**src/rtl/lock_pkg.sv**
```systemverilog
// lock_pkg: shared state encoding and default sizing for the keypad lock.
package lock_pkg;
  typedef enum logic [1:0] {IDLE, UNLOCKED, LOCKOUT} state_t;
  localparam int PW_WIDTH = 16;
  localparam int MAX_FAIL_DEFAULT = 3;
endpackage

```
**src/rtl/checking_pass_if.sv**
```systemverilog
// checking_pass_if: code entry, compare request and lock/reset outputs.
interface checking_pass_if import lock_pkg::*; #(parameter int WIDTH = PW_WIDTH);
  logic [WIDTH-1:0] pw_16bit;
  logic [WIDTH-1:0] password;
  logic enb_cmp;
  logic enb_lock;
  logic gen_rst;
  modport master (output pw_16bit, password, enb_cmp, input enb_lock, gen_rst);
  modport slave (input pw_16bit, password, enb_cmp, output enb_lock, gen_rst);
endinterface

```
**src/rtl/checking_pass.sv**
```systemverilog
// checking_pass: password compare, consecutive-failure counter and lockout FSM.
module checking_pass import lock_pkg::*; #(
  parameter int WIDTH = PW_WIDTH,
  parameter int MAX_FAIL = MAX_FAIL_DEFAULT
) (
  input logic clk,
  input logic reset,
  checking_pass_if.slave bus
);
  localparam int CW = $clog2(MAX_FAIL + 1);
  state_t state, state_nxt;
  logic [CW-1:0] fail_cnt, fail_nxt;
  logic [WIDTH-1:0] code, ref_code;
  logic enb_cmp_q, cmp_evt, match;
  assign code = bus.pw_16bit;
  assign ref_code = bus.password;
  assign cmp_evt = bus.enb_cmp & ~enb_cmp_q;
  assign match = code == ref_code;
  always_ff @(posedge clk) begin
    if (!reset) begin
      state <= IDLE;
      fail_cnt <= '0;
      enb_cmp_q <= 1'b0;
    end else begin
      state <= state_nxt;
      fail_cnt <= fail_nxt;
      enb_cmp_q <= bus.enb_cmp;
    end
  end
  // lockout swallows every event; only reset leaves it
  always_comb begin
    state_nxt = state;
    fail_nxt = fail_cnt;
    if (cmp_evt && state != LOCKOUT) begin
      if (match) begin
        state_nxt = UNLOCKED;
        fail_nxt = '0;
      end else if (fail_cnt + CW'(1) == CW'(MAX_FAIL)) begin
        state_nxt = LOCKOUT;
        fail_nxt = CW'(MAX_FAIL);
      end else begin
        state_nxt = IDLE;
        fail_nxt = fail_cnt + CW'(1);
      end
    end
  end
  assign bus.enb_lock = state == UNLOCKED;
  assign bus.gen_rst = state == LOCKOUT;
endmodule

```
**src/flat_wrapper.sv**
```systemverilog
// flat-port wrapper written by rule: the top's interface ports become plain ports
module checking_pass_flat import lock_pkg::*;
#(
  parameter int WIDTH = PW_WIDTH,
  parameter int MAX_FAIL = MAX_FAIL_DEFAULT
)
  (clk, reset, bus_pw_16bit, bus_password, bus_enb_cmp, bus_enb_lock, bus_gen_rst);
  checking_pass_if #(.WIDTH(WIDTH)) bus_i ();
  input logic clk;
  input logic reset;
  input wire logic [$bits(bus_i.pw_16bit)-1:0] bus_pw_16bit;
  input wire logic [$bits(bus_i.password)-1:0] bus_password;
  input wire logic [$bits(bus_i.enb_cmp)-1:0] bus_enb_cmp;
  output wire logic [$bits(bus_i.enb_lock)-1:0] bus_enb_lock;
  output wire logic [$bits(bus_i.gen_rst)-1:0] bus_gen_rst;
  assign bus_i.pw_16bit = bus_pw_16bit;
  assign bus_i.password = bus_password;
  assign bus_i.enb_cmp = bus_enb_cmp;
  assign bus_enb_lock = bus_i.enb_lock;
  assign bus_gen_rst = bus_i.gen_rst;
  checking_pass #(.WIDTH(WIDTH), .MAX_FAIL(MAX_FAIL)) u_core (.clk(clk), .reset(reset), .bus(bus_i));
endmodule
```
**config.mk**
```make
export PLATFORM = ihp-sg13g2
export DESIGN_NAME = checking_pass_flat
export DESIGN_NICKNAME = d
export VERILOG_FILES = /design/src/rtl/lock_pkg.sv /design/src/rtl/checking_pass_if.sv /design/src/rtl/checking_pass.sv /design/src/flat_wrapper.sv
export SDC_FILE = /design/constraint.sdc
export NUM_CORES = 1
export LEC_CHECK = 0
export BUFFER_PORTS_ARGS = -buffer_cell sg13g2_buf_4
export CAP_MARGIN = 25
export CORE_AREA = 24 24 87 90
export DETAILED_ROUTE_END_ITERATION = 6
export DIE_AREA = 0 0 111 114
export RECOVER_POWER = 50
export SKIP_LAST_GASP = 1
export SYNTH_ARGS = -nofsm -noshare
export SYNTH_HDL_FRONTEND = slang
export SYNTH_SLANG_ARGS = --single-unit
```
**constraint.sdc**
```tcl
create_clock -name clk -period 0.9 [get_ports clk]
set_input_delay 0.045 -clock clk [delete_from_list [all_inputs] [get_ports clk]]
set_output_delay 0.045 -clock clk [all_outputs]
set_load 0.05 [all_outputs]
```
# After elaboration in Yosys (flattened, before gate mapping)
# Index checks and enable logic that the tools add are counted.
# Widths: inputs -> output; s select.
word_totals:
  regBits: 5
  out_inout_bits: 2
  elab_cells: 16
classes:
  addsub: 1
  eq_ne: 5
  mux: 4
  bitwise: 2
  n_reduce_logical: 1
ops:
  columns: ["op", "n"]
  rows:
  - ["$eq 16x16->1", 1]
  - ["$mux 2", 4]
  - ["$eq 2x2->1 const B", 2]
  - ["$add 2x1->2 const B", 1]
  - ["$eq 2x1->1 const B", 1]
  - ["$ne 2x2->1 const B", 1]
  - ["$and 1x1->1", 1]
  - ["$logic_and 1x1->1", 1]
  - ["$not 1->1", 1]

# Logic depth before layout (Yosys ltp)
logic_depth:
  word_depth: 4
  depth_mapped: 6
  ltp_nobuf: 5

# Least setup slack after synthesis
# Ideal clock, no wire load.
synth_timing:
  kind: "reg-to-reg"
  start: "reg u_core.state[1]"
  end: "reg u_core.fail_cnt[1]"
  setup_time_ns: 0.123
  arrival_ns: 1.045
  t_required_ns: 0.777
  setup_slack_ns: -0.268
  path_stages_with_launch: 7
  synth_period_minus_slack_ns: 1.168
  cell_sequence: "dfrbpq_1 nor2b_1 or2_1 buf_1 nor3_1 o21ai_1 a21oi_1"
synth_between:
  elab_chain_len: 2
synth_lines:
  columns: ["item", "line_no", "text"]
  rows:
  - ["start, declared", "checking_pass.sv:11", "state_t state, state_nxt;"]
  - ["start signal, assigned", "checking_pass.sv:25", "state <= state_nxt;"]
  - ["$ne 2x2->1", "checking_pass.sv:34", "if (cmp_evt && state != LOCKOUT) begin"]
  - ["$logic_and 1x1->1", "checking_pass.sv:34", null]
  - ["end signal, assigned", "checking_pass.sv:26", "fail_cnt <= fail_nxt;"]
  - ["end, declared", "checking_pass.sv:12", "logic [CW-1:0] fail_cnt, fail_nxt;"]
# Every way passes these cells.
# A chain may end at the register's enable or synchronous reset.

# Worst setup path in the final report
# Same ends and word-level chain as after synthesis.

==> metrics.md <==
| Metric | Value |
|---|---|
| CTS tree | `done` |
| Hold bufs inserted after CTS | `0` |
| Largest net degree at the start of global routing | `8` |
| Period utilization | `0.913` |
| ANT cells | `0` |
| Relative slew slack | `0.908` |
| Detail Route Antenna Nets | `0` |
| P&R area growth vs syn | `74.6%` |
| Overall die width | `111 um` |
| Core area | `0.00380 mm2` |
| Setup WS pre-CTS | `-0.0297 ns` |
| Starting Density | `0.203` |
| Drt drc | `0` |
| Wire per inst | `24.4 um` |
| Synth Register Bits | `5` |
| Routability cong. | `0.541` |
| H-Tree Depth | `1` |
| Detailed Routing Iterations Pass 1 | `3` |
| Total CTS buffers | `3` |
| Clk pin slew, worst setup/hold paths | `0.04 ns` |
| Syn Area/Cell | `15.7 um2` |
| WS Path Type | `flop to flop` |
| Synth Cell Area | `771 um2` |
| DRT Wirelength | `2.27 mm` |
| Layout cell share with drive strength beyond 1 | `0.462` |
| I/O pin cnt | `37` |
| Root buffer cell | `buf_2` |
| CP Data Arrival Time | `0.84 ns` |
| Worst clock skew | `0.00448 ns` |
| Setup Fix Bufs, Post-CTS | `0` |
| Initial DRC Count | `45` |
| Global-route wire length before repair | `3.47 mm` |
| Sequential area share after synthesis | `0.318` |
| CP max FO | `7` |
| F_max | `1.22 GHz` |
| Vias per cell | `4.53` |
| Maximum vdd drop | `0.628 mV` |
| PnR worst setup slack | `0.0783 ns` |
| PwrDens | `452 mW/mm2` |
| Min Tclk post-route | `0.822 ns` |
| Distinct cells, synth | `18` |
| Max incr delay on CP | `0.20 ns` |
| Commonest non-fill, non-tap cells in the layout | `33 x buf_4, 16 x xor2_1, 5 x dfrbpq_1, 5 x tiehi` |
| Placed Cells incl. Taps | `89` |
| Status | `finished clean` |
| Dominant cells by area after synthesis | `dfrbpq_1 32%, xor2_1 30%, nor4_2 11%` |
| Worst Tran Pin Value | `0.230 ns` |
| Final hold violation count | `0` |
| PortBufs | `36` |
| Most common cell after layout, fill and taps aside | `buf_4` |
| CP Capture Type | `flop` |
| Crit path required time | `0.92 ns` |
| Initial antenna violation count | `0` |
| Syn. warnings | `1` |
| Max Slew Vio Count | `0` |
| Crit start category | `flop` |
| Pins over their fanout limit | `0` |
| Final setup viols | `0` |
| Hold WC Path Type | `input pin to flop` |
| MaxCap Viol Count | `0` |
| Area share of the largest cell type after synthesis | `0.318` |
| Latest clock arrival within the worst-skew pair | `0.14 ns` |
| N_taps | `0` |
| Vias | `421` |
| Final hold slack | `0.0513 ns` |
| Full die area | `0.0127 mm2` |
| Sink Count | `5` |
| CP cell instances | `nor2b_2, or2_2, nor3_2, o21ai_1, a21oi_1` |
| Cells after Synth | `49` |
| Number of global-route vias before repair | `508` |
| Nets@finish | `129` |
| Aggregate global routing overflow | `0` |
| Critical-path top delay cell | `dfrbpq_1` |
| Post-Layout Cell Count | `93` |
| RSZ-0062 raised after global routing | `false` |
| CTS max path bufs | `2` |
| Pleak | `161 nW` |
| Post-synth top area cell | `dfrbpq_1` |
| Row Count | `16` |
| Die Ht | `114 um` |
| Gr usage total | `0.0269` |
==> metrics by stage <==
step           area, um2  TNS (ns)  power (W)  utilization
2_1_floorplan        827   -0.0231   0.000397            -
3_3_place_gp        1330         0   0.000484        0.351
3_5_place_dp        1330   -0.0485   0.000488        0.351
4_1_cts             1370         0   0.000615        0.359
5_1_grt             1350         0   0.000641        0.354
6_report            1350         0   0.000608        0.354
==> power by group <==
group          switching (W)  internal [W]  total (W)
logic              0.0000554      0.000108   0.000164
clock network      0.0000566     0.0000687   0.000125
registers         0.00000467      0.000314   0.000319
==> area by class of cell <==
cell class,count,area (um2)
Inverter,2,10.9
Multi-Input combinational cell,40,513
Fill cell,258,2460
Sequential cell,5,245
Tie cell,5,36.3
Clock buffer,3,27.2
Clock inverter,1,5.44
Timing Repair Buffer,37,508
==> worst paths after layout <==
path                              startpoint                              end  slack [ns]  cells after the start
max             u_core.state[1]$_SDFFE_PN0P_  u_core.fail_cnt[1]$_SDFFE_PN0P_        0.08                      5
min                              bus_enb_cmp      u_core.enb_cmp_q$_SDFF_PN0_        0.05                      2
max reg2reg     u_core.state[1]$_SDFFE_PN0P_  u_core.fail_cnt[1]$_SDFFE_PN0P_        0.08                      5
min reg2reg  u_core.fail_cnt[1]$_SDFFE_PN0P_  u_core.fail_cnt[1]$_SDFFE_PN0P_        0.32                      2
==> critical path: cells and delay by family (launching register included) <==
kind | cells | cell delay (ns)
DFF | 1 | 0.20
and+or+nand+nor | 3 | 0.35
AOI/OAI and AO/OA | 2 | 0.15
==> metal layers <==
layer / vias up / global-route usage / routed length [um]
Metal1: 248 / - / -
Metal4: 0 / 0 / 12
Metal5: - / 0 / 0
Metal3: 2 / 0.0435 / 998
Metal2: 171 / 0.0671 / 1260
==> cell usage after synthesis <==
library cell / count
or2_1: 1
o21ai_1: 2
inv_1: 2
nor4_2: 4
nand4_1: 1
nand3b_1: 1
tiehi: 1
nor2b_1: 4
buf_1: 1
xor2_1: 16
a22oi_1: 1
nor3_1: 1
dfrbpq_1: 5
a21oi_1: 2
nand2_1: 3
and2_1: 2
nand2b_1: 1
nor2_1: 1
==> sequential cells by signal (all words and copies together), names as in the netlist <==
signal / cells
u_core.fail_cnt: 2
u_core.enb_cmp_q: 1
u_core.state: 2
==> cells by family (layout without fill, tap and decap cells) <==
family	Yosys count	after routing	synth area share
other	1	5	0.00941
flip-flops	5	5	0.318
AND/OR/NAND/NOR	19	19	0.287
buffers and inverters	3	43	0.0235
XOR/XNOR	16	16	0.301
AO/OA/AOI/OAI	5	5	0.0611
==> repair_timing <==
action                                  in CTS  in global routing
endpoints found under the setup margin       0                  1
gates resized for setup                      0                  1
hold endpoints to repair                     0                  0
Power figures use the tool's default switching activity.
